**config.mk**
```make
export PLATFORM = ihp-sg13g2
export DESIGN_NAME = pipe_stage_reg_flat
export DESIGN_NICKNAME = d
export VERILOG_FILES = /design/src/rtl/pipe_pkg.sv /design/src/rtl/pipe_stage_reg_if.sv /design/src/rtl/sat_counter.sv /design/src/rtl/pipe_stage_reg.sv /design/src/flat_wrapper.sv
export SDC_FILE = /design/constraint.sdc
export NUM_CORES = 1
export LEC_CHECK = 0
export BUFFER_PORTS_ARGS = -buffer_cell sg13g2_buf_2
export CELL_PAD_IN_SITES_DETAIL_PLACEMENT = 1
export CELL_PAD_IN_SITES_GLOBAL_PLACEMENT = 1
export CORE_ASPECT_RATIO = 0.6
export CORE_MARGIN = 20
export CORE_UTILIZATION = 46
export CTS_BUF_LIST = sg13g2_buf_4 sg13g2_buf_8
export DETAILED_ROUTE_END_ITERATION = 8
export GPL_TIMING_DRIVEN = 0
export PLACE_DENSITY = 0.87
export SYNTH_ARGS = -nofsm -noshare
export SYNTH_HDL_FRONTEND = slang
export SYNTH_SLANG_ARGS = --single-unit
export TNS_END_PERCENT = 1
```
**constraint.sdc**
```tcl
create_clock -name ram_clk -period 1.45 [get_ports ram_clk]
set_input_delay 0.29 -clock ram_clk [delete_from_list [all_inputs] [get_ports ram_clk]]
set_output_delay 0.29 -clock ram_clk [all_outputs]
set_load 0.05 [all_outputs]
```
**src/rtl/pipe_pkg.sv**
```systemverilog
// Shared pipeline definitions: stage-register state encoding, control field
// layout and the per-stage bubble values loaded on reset and flush.
package pipe_pkg;

  // Occupancy of a stage register: no entry, main only, main plus skid.
  typedef enum logic [1:0] {
    ST_EMPTY = 2'd0,
    ST_ONE   = 2'd1,
    ST_TWO   = 2'd2
  } stage_state_e;

  // Control field bit positions, shared by every stage that carries them.
  localparam int CTRL_RF_WE      = 0;
  localparam int CTRL_DRAM_WE    = 1;
  localparam int CTRL_NPC_OP_LSB = 2;
  localparam int CTRL_NPC_OP_W   = 2;
  localparam int CTRL_HAVE_INST  = 4;

  // Next-PC selection encodings.
  localparam logic [CTRL_NPC_OP_W-1:0] NPC_HOLD      = 2'd0;
  localparam logic [CTRL_NPC_OP_W-1:0] NPC_PC_PLUS_4 = 2'd1;
  localparam logic [CTRL_NPC_OP_W-1:0] NPC_BRANCH    = 2'd2;
  localparam logic [CTRL_NPC_OP_W-1:0] NPC_JUMP      = 2'd3;

  // Per-stage control widths.
  localparam int ID_EX_CTRL_W  = 12;
  localparam int EX_MEM_CTRL_W = 12;

  // A bubble writes nothing, advances the PC by 4 and carries no instruction.
  function automatic logic [ID_EX_CTRL_W-1:0] bubble_ctrl();
    logic [ID_EX_CTRL_W-1:0] c;
    c = '0;
    c[CTRL_NPC_OP_LSB +: CTRL_NPC_OP_W] = NPC_PC_PLUS_4;
    return c;
  endfunction

  localparam logic [ID_EX_CTRL_W-1:0]  ID_EX_CTRL_RST  = bubble_ctrl();
  localparam logic [EX_MEM_CTRL_W-1:0] EX_MEM_CTRL_RST = bubble_ctrl();

endpackage

```
**src/rtl/pipe_stage_reg_if.sv**
```systemverilog
// One valid/ready channel between pipeline stages: payload plus control.
// The producer uses the master modport, the consumer the slave modport.
interface pipe_stage_reg_if #(
  parameter int DATA_W = 96,
  parameter int CTRL_W = 12
);
  logic              valid;
  logic              ready;
  logic [DATA_W-1:0] data;
  logic [CTRL_W-1:0] ctrl;

  modport master (output valid, output data, output ctrl, input ready);
  modport slave  (input valid, input data, input ctrl, output ready);
endinterface

```
**src/rtl/sat_counter.sv**
```systemverilog
// Saturating event counter with synchronous clear; clear wins over increment.
module sat_counter #(
  parameter int W = 16
) (
  input  logic         ram_clk,
  input  logic         rst_n,
  input  logic         inc,
  input  logic         clr,
  output logic [W-1:0] q
);

  // Count events, stick at all-ones instead of wrapping.
  always_ff @(posedge ram_clk) begin
    // NOTE: state registers use non-blocking assignment so every flop samples
    // pre-edge values, independent of statement order between always blocks.
    if (!rst_n || clr) begin
      q <= '0;
    end else if (inc && (q != '1)) begin
      q <= q + W'(1);
    end
  end

endmodule

```
**src/rtl/pipe_stage_reg.sv**
```systemverilog
// Handshaked pipeline stage register with optional skid entry. Main holds the
// head entry shown on out_if; skid absorbs one extra entry so in_ready can come
// from state instead of from out_ready. Also counts back-pressure cycles.
module pipe_stage_reg
  import pipe_pkg::*;
#(
  parameter int                DATA_W   = 96,
  parameter int                CTRL_W   = 12,
  parameter logic [CTRL_W-1:0] CTRL_RST = '0,
  parameter int                SKID     = 1,
  parameter int                CNT_W    = 16
) (
  input  logic             ram_clk,
  input  logic             rst_n,
  input  logic             flush,
  pipe_stage_reg_if.slave  in_if,
  pipe_stage_reg_if.master out_if,
  input  logic             cnt_clr,
  output logic [CNT_W-1:0] stall_cnt
);

  stage_state_e      state, state_nxt;
  logic [DATA_W-1:0] main_data, skid_data;
  logic [CTRL_W-1:0] main_ctrl, skid_ctrl;
  logic              in_ready, out_valid;
  logic              in_xfer, out_xfer;
  logic              load_main_in, load_main_skid, load_skid;

  // Handshake qualifiers; flush blocks both sides so nothing moves while killing.
  always_comb begin
    out_valid = !flush && (state != ST_EMPTY);
    if (SKID != 0) begin
      in_ready = rst_n && !flush && (state != ST_TWO);
    end else begin
      in_ready = rst_n && !flush && ((state == ST_EMPTY) || out_if.ready);
    end
  end

  assign in_xfer      = in_if.valid && in_ready;
  assign out_xfer     = out_valid && out_if.ready;
  assign in_if.ready  = in_ready;
  assign out_if.valid = out_valid;
  assign out_if.data  = main_data;
  assign out_if.ctrl  = out_valid ? main_ctrl : CTRL_RST;

  // Next occupancy and which entry register loads from where.
  always_comb begin
    // NOTE: every combinational output gets a default first, so no path through
    // the case leaves a signal unassigned and no latch is inferred.
    state_nxt      = state;
    load_main_in   = 1'b0;
    load_main_skid = 1'b0;
    load_skid      = 1'b0;
    case (state)
      ST_EMPTY: begin
        if (in_xfer) begin
          load_main_in = 1'b1;
          state_nxt    = ST_ONE;
        end
      end
      ST_ONE: begin
        if (in_xfer && out_xfer) begin
          load_main_in = 1'b1;
        end else if (in_xfer) begin
          // Only reachable with SKID=1; SKID=0 never accepts while full and stalled.
          load_skid = 1'b1;
          state_nxt = ST_TWO;
        end else if (out_xfer) begin
          state_nxt = ST_EMPTY;
        end
      end
      ST_TWO: begin
        if (out_xfer) begin
          load_main_skid = 1'b1;
          state_nxt      = ST_ONE;
        end
      end
      default: state_nxt = ST_EMPTY;
    endcase
  end

  // State and control fields; reset and flush both turn held entries into bubbles.
  always_ff @(posedge ram_clk) begin
    if (!rst_n || flush) begin
      state     <= ST_EMPTY;
      main_ctrl <= CTRL_RST;
      skid_ctrl <= CTRL_RST;
    end else begin
      state <= state_nxt;
      if (load_main_in) begin
        main_ctrl <= in_if.ctrl;
      end else if (load_main_skid) begin
        main_ctrl <= skid_ctrl;
      end
      if (load_skid) begin
        skid_ctrl <= in_if.ctrl;
      end
    end
  end

  // Payload registers load only on transfers.
  always_ff @(posedge ram_clk) begin
    // NOTE: wide payload storage is deliberately not reset: valid/ctrl already
    // mark it dead, and a reset would add a load path to every data bit.
    if (load_main_in) begin
      main_data <= in_if.data;
    end else if (load_main_skid) begin
      main_data <= skid_data;
    end
    if (load_skid) begin
      skid_data <= in_if.data;
    end
  end

  sat_counter #(
    .W (CNT_W)
  ) u_stall_cnt (
    .ram_clk (ram_clk),
    .rst_n   (rst_n),
    .inc     (out_valid && !out_if.ready),
    .clr     (cnt_clr),
    .q       (stall_cnt)
  );

endmodule

```
**src/flat_wrapper.sv**
```systemverilog
// flat-port wrapper written by rule: the top's interface ports become plain ports
module pipe_stage_reg_flat import pipe_pkg::*;
#(
  parameter int                DATA_W   = 96,
  parameter int                CTRL_W   = 12,
  parameter logic [CTRL_W-1:0] CTRL_RST = '0,
  parameter int                SKID     = 1,
  parameter int                CNT_W    = 16
)
  (ram_clk, rst_n, flush, cnt_clr, stall_cnt, in_if_valid, in_if_data, in_if_ctrl, in_if_ready, out_if_valid, out_if_data, out_if_ctrl, out_if_ready);
  pipe_stage_reg_if #(.DATA_W(DATA_W), .CTRL_W(CTRL_W)) in_if_i ();
  pipe_stage_reg_if #(.DATA_W(DATA_W), .CTRL_W(CTRL_W)) out_if_i ();
  input  logic ram_clk;
  input  logic rst_n;
  input  logic flush;
  input  logic cnt_clr;
  output logic [CNT_W-1:0] stall_cnt;
  input wire logic [$bits(in_if_i.valid)-1:0] in_if_valid;
  input wire logic [$bits(in_if_i.data)-1:0] in_if_data;
  input wire logic [$bits(in_if_i.ctrl)-1:0] in_if_ctrl;
  output wire logic [$bits(in_if_i.ready)-1:0] in_if_ready;
  output wire logic [$bits(out_if_i.valid)-1:0] out_if_valid;
  output wire logic [$bits(out_if_i.data)-1:0] out_if_data;
  output wire logic [$bits(out_if_i.ctrl)-1:0] out_if_ctrl;
  input wire logic [$bits(out_if_i.ready)-1:0] out_if_ready;
  assign in_if_i.valid = in_if_valid;
  assign in_if_i.data = in_if_data;
  assign in_if_i.ctrl = in_if_ctrl;
  assign in_if_ready = in_if_i.ready;
  assign out_if_valid = out_if_i.valid;
  assign out_if_data = out_if_i.data;
  assign out_if_ctrl = out_if_i.ctrl;
  assign out_if_i.ready = out_if_ready;
  pipe_stage_reg #(.DATA_W(DATA_W), .CTRL_W(CTRL_W), .CTRL_RST(CTRL_RST), .SKID(SKID), .CNT_W(CNT_W)) u_core (.ram_clk(ram_clk), .rst_n(rst_n), .flush(flush), .in_if(in_if_i), .out_if(out_if_i), .cnt_clr(cnt_clr), .stall_cnt(stall_cnt));
endmodule
```
; ---- Word-level counts from Yosys, hierarchy flattened
; Cells that the tools add are included.
[op_classes]
addsub = 1
eq_ne = 8
n_mux = 18
n_reduce_logical = 17
[op_table]
columns = op, n
row1 = $mux W96, 2
row2 = $mux W12, 3
row3 = $add A16 B1 Y16 const B, 1
row4 = $ne A16 B16 Y1 const B, 1
row5 = $mux W2, 5
row6 = $logic_and A1 B1 Y1, 8
row7 = $mux W1, 6
row8 = $pmux W2 S3, 1
row9 = $ne A2 B1 Y1 const B, 2
row10 = $ne A2 B2 Y1 const B, 2
row11 = $reduce_and A4 Y1, 1
row12 = $reduce_bool A2 Y1, 2
row13 = $logic_not A1 Y1, 3
row14 = $ne A3 B1 Y1 const B, 1
row15 = $eq A2 B1 Y1 const B, 1
row16 = $eq A2 B2 Y1 const B, 1
row17 = $logic_not A2 Y1, 1
row18 = $logic_or A1 B1 Y1, 2
row19 = $pmux W1 S2, 1
[totals]
reg_bits = 234
in_bits = 114
word_cells = 50

; ---- Logic depth before layout (Yosys ltp)
; Gate-level depths: netlist of the first run.
[logic_depth]
depth_word = 8
depth_mapped = 9
depth_no_buf = 4

; ---- Hierarchy
; A second synthesis of the first run with hierarchy kept.
[hier_totals]
hier_cells = 878
area_unflattened_um2 = 18541.4
[by_module_without_submodules]
columns = mod, instances, cells_per_inst, area_each_um2
row1 = pipe_stage_reg, 1, 783, 16993.7
row2 = sat_counter, 1, 95, 1547.7

; ---- Least setup slack after synthesis of the first run
; No wires, ideal clock.
[synth_path]
path_kind = input-to-output
startpoint = input flush
endpoint = output in_if_ready
arrival_ns = 1.045
t_required_ns = 1.160
slack_ns = 0.115
cell_stages = 5
n_path_buf = 3
cell_sequence = buf_4 nand2b_2 buf_4 buf_1 nor2_1
[synth_between]
elab_chain_len = 3
[synth_lines]
columns = element, line
row1 = start: declaration, flat_wrapper.sv:15  ; input logic flush;
row2 = $logic_not A1 Y1, pipe_stage_reg.sv:33  ; in_ready = rst_n && !flush && (state != ST_TWO);
row3 = $logic_and A1 B1 Y1 (2 in series), pipe_stage_reg.sv:33
row4 = end: declaration, flat_wrapper.sv:21  ; output wire logic [$bits(in_if_i.ready)-1:0] in_if_ready;
; No other way between the ends.

; ---- Final worst setup path of the first run
[layout_path]
startpoint = register u_core.state[0]
endpoint = output out_if_ctrl[7]
[layout_between]
elab_chain_len = 3
[layout_lines]
columns = element, line
row1 = start: declaration, pipe_stage_reg.sv:22  ; stage_state_e state, state_nxt;
row2 = start signal: assignment, pipe_stage_reg.sv:89  ; state <= state_nxt;
row3 = $reduce_bool A2 Y1, pipe_stage_reg.sv:31  ; out_valid = !flush && (state != ST_EMPTY);
row4 = $logic_and A1 B1 Y1, pipe_stage_reg.sv:31
row5 = $mux W12, pipe_stage_reg.sv:44  ; assign out_if.ctrl = out_valid ? main_ctrl : CTRL_RST;
row6 = end: declaration, flat_wrapper.sv:24  ; output wire logic [$bits(out_if_i.ctrl)-1:0] out_if_ctrl;
; No other way between the ends.

==> results of run 1 <==
[routing by layer]
metal	vias up	wire, microns	global-route usage, %
Metal3	121	19800	16.2
Metal2	3749	24800	24.1
Metal4	0	575	0
Metal1	4250	-	-
Metal5	-	0	0
[worst min path at each step]
stage	start	to	slack, ns
finish	out_if_ready	u_core.state[1]$_SDFFE_PP0P_	0.15
global route	out_if_ready	u_core.state[1]$_SDFFE_PP0P_	0.12
CTS	out_if_ready	u_core.state[1]$_SDFFE_PP0P_	0.13
detailed placement	u_core.skid_ctrl[6]$_SDFFE_PP0P_	u_core.skid_ctrl[6]$_SDFFE_PP0P_	0.29
global placement	u_core.skid_ctrl[11]$_SDFFE_PP0P_	u_core.skid_ctrl[11]$_SDFFE_PP0P_	0.29
floorplan	u_core.skid_ctrl[0]$_SDFFE_PP0P_	u_core.skid_ctrl[0]$_SDFFE_PP0P_	0.28
[area by class of cell]
class,instances,share of cell area [%]
plain buffers,69,4.27
clock buffers,41,3.96
inverters,102,2.27
multi-input cells,500,23.5
flip-flops and latches,234,47.0
clock inverters,1,0.0743
repair buffers,295,12.0
tie cells,234,6.96
[cell families (layout without fill, tap and decap cells)]
group,after synthesis,count (layout)
compound gates,244,244
buf+inv,172,508
flops,234,234
mux,98,98
other cells,1,234
simple gates,158,158
[sequential cells by signal, indices dropped and copies added (netlist names)]
signal and count:
u_core.main_ctrl 12, u_core.out_if.data 96, u_core.skid_ctrl 12, u_core.skid_data 96, u_core.state 2, u_core.u_stall_cnt.q 16
[power breakdown]
group / total [mW] / internal [mW] / switching [mW]
Clock: 3.78 / 2.10 / 1.68
Sequential: 10.2 / 9.90 / 0.306
Combinational: 2.25 / 0.779 / 1.47
Total: 16.2 / 12.8 / 3.46
[timing repair]
action / 4_1_cts / 5_1_grt
endpoints found under the setup margin: 136 / 79
gates resized for setup: 62 / 18
setup buffers: 3 / 0
pin swaps: 4 / 3
[placed cells by master (no fill, tap or decap), types with 5 or more instances in the layout]
| cell | count |
|---|---|
| nand4_1 | 7 |
| dfrbpq_1 | 232 |
| nor3_1 | 19 |
| buf_1 | 39 |
| nand3_1 | 19 |
| nor2_1 | 16 |
| a21oi_1 | 26 |
| and2_1 | 17 |
| buf_2 | 257 |
| nor2b_1 | 5 |
| mux2_1 | 98 |
| tiehi | 234 |
| and3_1 | 15 |
| inv_1 | 102 |
| buf_4 | 35 |
| nand2b_2 | 5 |
| and4_1 | 8 |
| buf_8 | 71 |
| nand2_1 | 28 |
| o21ai_1 | 119 |
| a22oi_1 | 96 |
==> impl_metrics.tcl, run 1 <==
set metrics [dict create \
    outcome "finished, final reports clean" \
    clkTransAtPathRegs_ns 0.04 \
    tritoncts "built" \
    max_stage_delay_ns 0.19 \
    ys_ff_latch 234 \
    die_h_microns 197 \
    final_antenna_net_count 0 \
    finalNonFillerCells 1476 \
    synth_simple_gate_area_share_pct 8.19 \
    io_buffers 237 \
    core_area_sq_um 39400 \
    io_pins 240 \
    worst-setup-path-type "flop to primary output" \
    synth_area_leaders "dfrbpq_1, mux2_1, o21ai_1" \
    grt_pass1_wl_microns 67200 \
    grt_remaining_overflow 0 \
    setup_slack_ns 0.0463 \
    synth_xor_area_share_pct 0 \
    syn_inst 907 \
    cp_max_fo 8 \
    ys_types 32 \
    cpLargestDelayFamily "buffers and inverters" \
    path_buf_inv 4 \
    ys_warn_count 1 \
    setup_violations 0 \
    r2r-start "u_core.state[0]$_SDFFE_PP0P_" \
    synth_compound_area_share_pct 12.8 \
    syn_area_sq_um 18800 \
    vias_per_cell 5.50 \
    layout.nets 1589 \
    nFillCells 2508 \
    ir_drop_mv 10.3 \
    syn_to_final_growth_pct 29.9 \
    synth_top_area_share_pct 61.0 \
    whs_ns 0.154 \
    synth.most_common_cell "dfrbpq_1" \
    fmax_mhz 712 \
    postLayoutCoreUtil_pct 61.9 \
    place.gp.congestion 0.542 \
    fanout_violations 0 \
    ff_latch_area_sq_um 11500 \
    synthTopCellsByCount "dfrbpq_1, o21ai_1, inv_1, mux2_1, a22oi_1" \
    grt_antenna_before_repair 0 \
    fin_crit_sh_pct 96.8 \
    cts_buffer_depth 3 \
    slew_violations 0 \
    worstPathArrival_ns 1.11 \
    grt_max_degree 9 \
    hold_depth 2 \
    worst_pin_slew_ns 0.326 \
    cts_buffers 39 \
    ys.flop_type "dfrbpq_1" \
    finalInstanceArea_sq_um 24400 \
    cp-start-kind "flop" \
    synth_top_area_cell "dfrbpq_1" \
    rsz0062_at_grt "true" \
    fin_crit_ns 1.40 \
    yosysSeqAreaShare_pct 61.0 \
    htreeDepth 3 \
    dr_total_vias 8120 \
    drtIter0Drc 402 \
    place_ws_ns -0.745 \
    slowest_stage "dfrbpq_2" \
    worstSetupPathDepth 7 \
    min_path_type "input pin to flop" \
    cts_root_buf "buf_8" \
    p_per_area_nw_per_um2 665 \
    ff2ff_setup_slack_ns 0.10 \
    reg2reg_depth 10 \
    totalWireLength_microns 45200 \
    crit_path_frequent_cell "buf_8" \
    crit_chain "buf_8 > or2_2 > nor2b_2 > buf_2 > buf_8 > and2_1 > buf_8" \
    firstDrtPassIters 4 \
    insertion_delay_ns 0.28 \
    n_tap_cell 0 \
    die-area_sq_um 59200 \
    dp_cells 1432 \
    crit_path_start "u_core.state[0]$_SDFFE_PP0P_" \
    clock_sinks 234 \
    grt_pass1_vias 9092 \
    power_mw 16.2 \
    max_slew_margin_pct 87.0 \
    end_kind "primary output" \
    synthMuxAreaShare_pct 9.46 \
    drive_gt1_share_pct 26.1 \
    synth.avg_cell_area_sq_um 20.7 \
    initial_core_util_pct 47.7 \
    required_ns 1.16 \
    finalSetupTns_ns 0 \
    die_w_microns 301 \
    placed_area_sq_um 23000 \
    synth_comb_area_leader "compound AO/OA/AOI/OAI gates" \
    dp_hpwl_microns 35900 \
    rows 40 \
    drv_cap 0 \
    fin_worst_skew_ns 0.0104 \
    r2r_end "u_core.out_if.data[62]$_DFFE_PP_" \
    finalHoldViolations 0 \
    multi_input_area_sq_um 5740 \
    wl_per_cell_microns 30.6 \
    power.leakage_nw 942 \
    crit_end "out_if_ctrl[7]" \
    ctsHoldBuffers 0 \
    drcViolationCount 0 \
    track_usage_pct 9.89 \
    diodes 0 \
]
Power figures use the tool's default switching activity.
==> run 2, diff against run 1 <==
- ABC_AREA: unset -> 1
- CORE_UTILIZATION: 46 -> 45
- PLACE_DENSITY: 0.87 -> 0.86
==> impl_metrics.tcl, run 2 <==
set metrics [dict create \
    outcome "finished with violations" \
    failed_checks "negative setup slack" \
    nFillCells 2448 \
    postLayoutCoreUtil_pct 63.8 \
    io_buffers 239 \
    clkTransAtPathRegs_ns 0.03 \
    grt_remaining_overflow 0 \
    ff_latch_area_sq_um 11500 \
    cts_root_buf "buf_8" \
    synth_compound_area_share_pct 14.0 \
    min_path_type "input pin to flop" \
    r2r-start "u_core.u_stall_cnt.q[1]$_SDFFE_PP0P_" \
    min_from "in_if_data[54]" \
    synth_comb_area_leader "compound AO/OA/AOI/OAI gates" \
    slew_violations 0 \
    drtIter0Drc 362 \
    die-area_sq_um 58000 \
    power.leakage_nw 892 \
    worstPathArrival_ns 1.94 \
    place.gp.congestion 0.554 \
    layout.nets 1611 \
    grt_pass1_wl_microns 69400 \
    grt_max_degree 9 \
    drcViolationCount 0 \
    max_slew_margin_pct 90.9 \
    ff2ff_setup_slack_ns -0.34 \
    ys_ff_latch 234 \
    firstDrtPassIters 4 \
    rows 40 \
    drive_gt1_share_pct 29.3 \
    fmax_mhz 559 \
    insertion_delay_ns 0.28 \
    worstSetupPathDepth 13 \
    required_ns 1.60 \
    setup_violations 32 \
    p_per_area_nw_per_um2 652 \
    syn_to_final_growth_pct 38.2 \
    worst_pin_slew_ns 0.229 \
    finalHoldViolations 0 \
    rsz0062_at_grt "true" \
    htreeDepth 3 \
    dr_total_vias 8225 \
    synthTopCellsByCount "dfrbpq_1, inv_1, o21ai_1, a22oi_1, mux2_1" \
    ys_types 24 \
    synth_xor_area_share_pct 0.889 \
    min_to "u_core.skid_data[54]$_DFFE_PP_" \
    synth_simple_gate_area_share_pct 5.00 \
    cp_max_fo 4 \
    track_usage_pct 10.3 \
    fanout_violations 0 \
    worst-setup-path-type "flop to flop" \
    yosysSeqAreaShare_pct 63.9 \
    slowest_stage "dfrbpq_2" \
    reg2reg_depth 13 \
    ir_drop_mv 4.90 \
    synth_area_leaders "dfrbpq_1, mux2_1, a22oi_1" \
    syn_inst 884 \
    n_tap_cell 0 \
    synth.avg_cell_area_sq_um 20.3 \
    synth_top_area_cell "dfrbpq_1" \
    r2r_end "u_core.u_stall_cnt.q[11]$_SDFFE_PP0P_" \
    cts_buffer_depth 3 \
    synthMuxAreaShare_pct 9.80 \
    final_antenna_net_count 0 \
    hold_depth 2 \
    final_common_cell "buf_2" \
    die_w_microns 298 \
    ys.flop_type "dfrbpq_1" \
    end_kind "flop" \
    synth_top_area_share_pct 63.9 \
    mostFrequentLayoutCells "buf_2, tiehi, dfrbpq_1" \
    diodes 0 \
    die_h_microns 195 \
    grt_pass1_vias 9039 \
    metal3_length_microns 20600 \
    vias_per_cell 5.49 \
    synth.most_common_cell "dfrbpq_1" \
    tritoncts "built" \
    fin_worst_skew_ns 0.00756 \
    path_buf_inv 3 \
    crit_chain "nand2_2 > nor3_2 > nand4_1 > nor3_2 > nand4_1 > buf_2 > nor3_2 > nand3_1 > buf_4 > nand2_2 > buf_2 > nand2_2 > a21oi_2" \
    drt-metal2-wl_microns 27300 \
    cts_buffers 39 \
    io_pins 240 \
    initial_core_util_pct 46.2 \
    grt_antenna_before_repair 0 \
    multi_input_area_sq_um 5450 \
    power_mw 16.2 \
    totalWireLength_microns 48900 \
    ys_warn_count 1 \
    core_area_sq_um 38900 \
    cp-start-kind "flop" \
    fin_crit_ns 1.79 \
    drv_cap 0 \
    max_stage_delay_ns 0.20 \
    ctsHoldBuffers 0 \
    metal4_length_microns 991 \
    dp_hpwl_microns 35800 \
    cpLargestDelayFamily "simple AND/OR/NAND/NOR gates" \
    fin_crit_sh_pct 123 \
    setup_slack_ns -0.340 \
    clock_sinks 234 \
    syn_area_sq_um 18000 \
    wl_per_cell_microns 32.7 \
]
==> run 2: stage by stage <==
step	area [sq um]	instances	setup TNS [ns]	hold WS (ns)	setup slack, ns
floorplan	19700	1117	-5.83	0.251	-0.287
global placement	21800	1356	-110.42	0.261	-0.692
detailed placement	22200	1412	-146.96	0.271	-1.09
CTS	24300	1499	-4.51	0.178	-0.268
global route	24800	1498	-11.74	0.168	-0.477
finish	24800	1498	-5.47	0.208	-0.340
==> run 2: logic make-up after synthesis <==
kind of cell,count (synthesis)
XOR/XNOR,11
flip-flops,234
buffers and inverters,183
other,1
multiplexers,97
AO/OA/AOI/OAI,256
AND/OR/NAND/NOR,102
==> run 2: how the worst max path moves through the flow <==
stage / end / startpoint
2_1_floorplan: u_core.u_stall_cnt.q[9]$_SDFFE_PP0P_ / u_core.u_stall_cnt.q[1]$_SDFFE_PP0P_
3_3_place_gp: u_core.out_if.data[77]$_DFFE_PP_ / rst_n
3_5_place_dp: u_core.out_if.data[82]$_DFFE_PP_ / rst_n
4_1_cts: u_core.u_stall_cnt.q[8]$_SDFFE_PP0P_ / u_core.u_stall_cnt.q[1]$_SDFFE_PP0P_
5_1_grt: u_core.u_stall_cnt.q[11]$_SDFFE_PP0P_ / u_core.u_stall_cnt.q[1]$_SDFFE_PP0P_
6_report: u_core.u_stall_cnt.q[11]$_SDFFE_PP0P_ / u_core.u_stall_cnt.q[1]$_SDFFE_PP0P_
==> run 2: per-layer routing <==
layer,part of all wire [%],track usage (%)
Metal2,56,25.7
Metal3,42,16.5
Metal4,2.0,0.132
Metal5,0.010,0
==> run 2: timing repair <==
item	4_1_cts	5_1_grt
setup buffers	49	3
endpoints found under the setup margin	234	208
hold endpoints to repair	0	0
pin swaps	16	12
gates resized for setup	153	108
==> run 2: area by class of cell <==
type                            count  share of cell area, %
Buffer                             56                   2.74
Clock buffer                       41                   3.90
Clock inverter                      1                 0.0731
Inverter                          127                   2.90
Multi-Input combinational cell    466                   22.0
Sequential cell                   234                   46.2
Tie cell                          234                   6.84
Timing Repair Buffer              339                   15.3
==> run 2: report_power, final <==
part           total (mW)  internal, mW  switching [mW]
Sequential           10.1          9.81           0.302
Combinational        2.27         0.752            1.51
Clock                3.79          2.10            1.69
Total                16.2          12.7            3.51
==> run 3, diff against run 2 <==
- CAP_MARGIN: unset -> 30
- REMOVE_ABC_BUFFERS: unset -> 1
==> impl_metrics.tcl, run 3 (synthesis results as in run 2) <==
set metrics [dict create \
    fmax_mhz 545 \
    drtIter0Drc 336 \
    dp_hpwl_microns 33000 \
    power_mw 16.0 \
    final_common_cell "buf_2" \
    final_antenna_net_count 0 \
    finalNonFillerCells 1465 \
    fin_crit_ns 1.83 \
    firstDrtPassIters 4 \
    required_ns 1.61 \
    cts_root_buf "buf_8" \
    cp-start-kind "flop" \
    fin_worst_skew_ns 0.0107 \
    diodes 0 \
    crit_chain "nand2_2 > nor3_2 > nand4_1 > buf_2 > nor3_2 > nand4_1 > buf_2 > nor3_2 > nand3_1 > buf_2 > nand2_2 > buf_8 > nand2_2 > nand2_2 > nor2_2" \
    totalWireLength_microns 44400 \
    grt_pass1_wl_microns 65700 \
    drt-metal2-wl_microns 24600 \
    drive_gt1_share_pct 28.6 \
    worst_pin_slew_ns 0.192 \
    grt_antenna_before_repair 0 \
    cts_buffer_depth 3 \
    outcome "finished with violations" \
    worst-setup-path-type "flop to flop" \
    crit_path_frequent_cell "nand2_2" \
    fanout_violations 0 \
    io_pins 240 \
    drv_cap 0 \
    metal3_length_microns 18800 \
    whs_ns 0.220 \
    insertion_delay_ns 0.27 \
    cts_buffers 39 \
    drcViolationCount 0 \
    place.gp.congestion 0.551 \
    failed_checks "negative setup slack" \
    track_usage_pct 9.65 \
    grt_remaining_overflow 0 \
    die_w_microns 298 \
    min_path_type "input pin to flop" \
    htreeDepth 3 \
    place_ws_ns -0.997 \
    max_stage_delay_ns 0.20 \
    grt_pass1_vias 8738 \
    ir_drop_mv 8.02 \
    grt_max_degree 9 \
    die_h_microns 195 \
    rsz0062_at_grt "true" \
    clock_sinks 234 \
    power.leakage_nw 927 \
    initial_core_util_pct 46.2 \
    max_slew_margin_pct 92.4 \
    slew_violations 0 \
    syn_to_final_growth_pct 34.9 \
    core_area_sq_um 38900 \
    postLayoutCoreUtil_pct 62.3 \
    mostFrequentLayoutCells "buf_2, tiehi, dfrbpq_1" \
    end_kind "flop" \
    layout.nets 1578 \
    rows 40 \
    cp_max_fo 3 \
    slowest_stage "dfrbpq_2" \
    worstPathArrival_ns 2.00 \
    die-area_sq_um 58000 \
    dp_cells 1389 \
    wl_per_cell_microns 30.3 \
    finalHoldViolations 0 \
    n_tap_cell 0 \
    metal4_length_microns 1030 \
    io_buffers 239 \
    setup_slack_ns -0.385 \
    fin_crit_sh_pct 127 \
    top_layer "Metal5" \
    dr_total_vias 8046 \
    clkTransAtPathRegs_ns 0.04 \
    vias_per_cell 5.49 \
    p_per_area_nw_per_um2 662 \
    setup_violations 17 \
    tritoncts "built" \
]
## run 3: area by class of cell
type	instances	area (sq um)
Sequential cell	234	11500
Tie cell	234	1700
Fill cell	2457	14700
Multi-Input combinational cell	466	5430
Clock buffer	41	967
Clock inverter	1	18.1
Timing Repair Buffer	362	3920
Inverter	127	717
## run 3: critical path, delay by kind of cell (launching register included)
family / cells / cell delay [ns]
buf+inv: 4 / 0.48
flops: 1 / 0.20
simple gates: 11 / 1.04
## run 3: repair_timing
action	CTS	global route
pin swaps	14	11
setup buffers	46	4
hold buffers	0	0
gates resized for setup	116	108
endpoints found under the hold margin	0	0
gates cloned	0	0
endpoints found under the setup margin	238	204
## run 3: final timing paths
check / start / endpoint / slack (ns) / cells past startpoint
setup reg to reg: u_core.u_stall_cnt.q[0]$_SDFFE_PP0P_ / u_core.u_stall_cnt.q[0]$_SDFFE_PP0P_ / -0.38 / 15
setup / recovery: u_core.u_stall_cnt.q[0]$_SDFFE_PP0P_ / u_core.u_stall_cnt.q[0]$_SDFFE_PP0P_ / -0.38 / 15
hold / removal: in_if_data[21] / u_core.skid_data[21]$_DFFE_PP_ / 0.22 / 2
hold reg to reg: u_core.skid_ctrl[10]$_SDFFE_PP0P_ / u_core.skid_ctrl[10]$_SDFFE_PP0P_ / 0.29 / 2
## run 3: metal layers
| metal | up-vias | GRT usage, % |
|---|---|---|
| Metal5 | - | 0 |
| Metal4 | 4 | 0.184 |
| Metal3 | 146 | 14.9 |
| Metal2 | 3730 | 24.5 |
| Metal1 | 4166 | - |
## run 3: report_power, final
| group | internal, mW | total [mW] | switching (mW) |
|---|---|---|---|
| registers | 9.81 | 10.1 | 0.284 |
| logic | 0.731 | 2.19 | 1.46 |
| clock network | 2.10 | 3.75 | 1.65 |
## run 3: metrics by stage
stage | area (sq um) | setup TNS (ns)
floorplan | 19200 | -544.04
global placement | 21400 | -1019.09
detailed placement | 22000 | -138.95
CTS | 23700 | -4.59
global route | 24200 | -7.79
finish | 24200 | -4.91
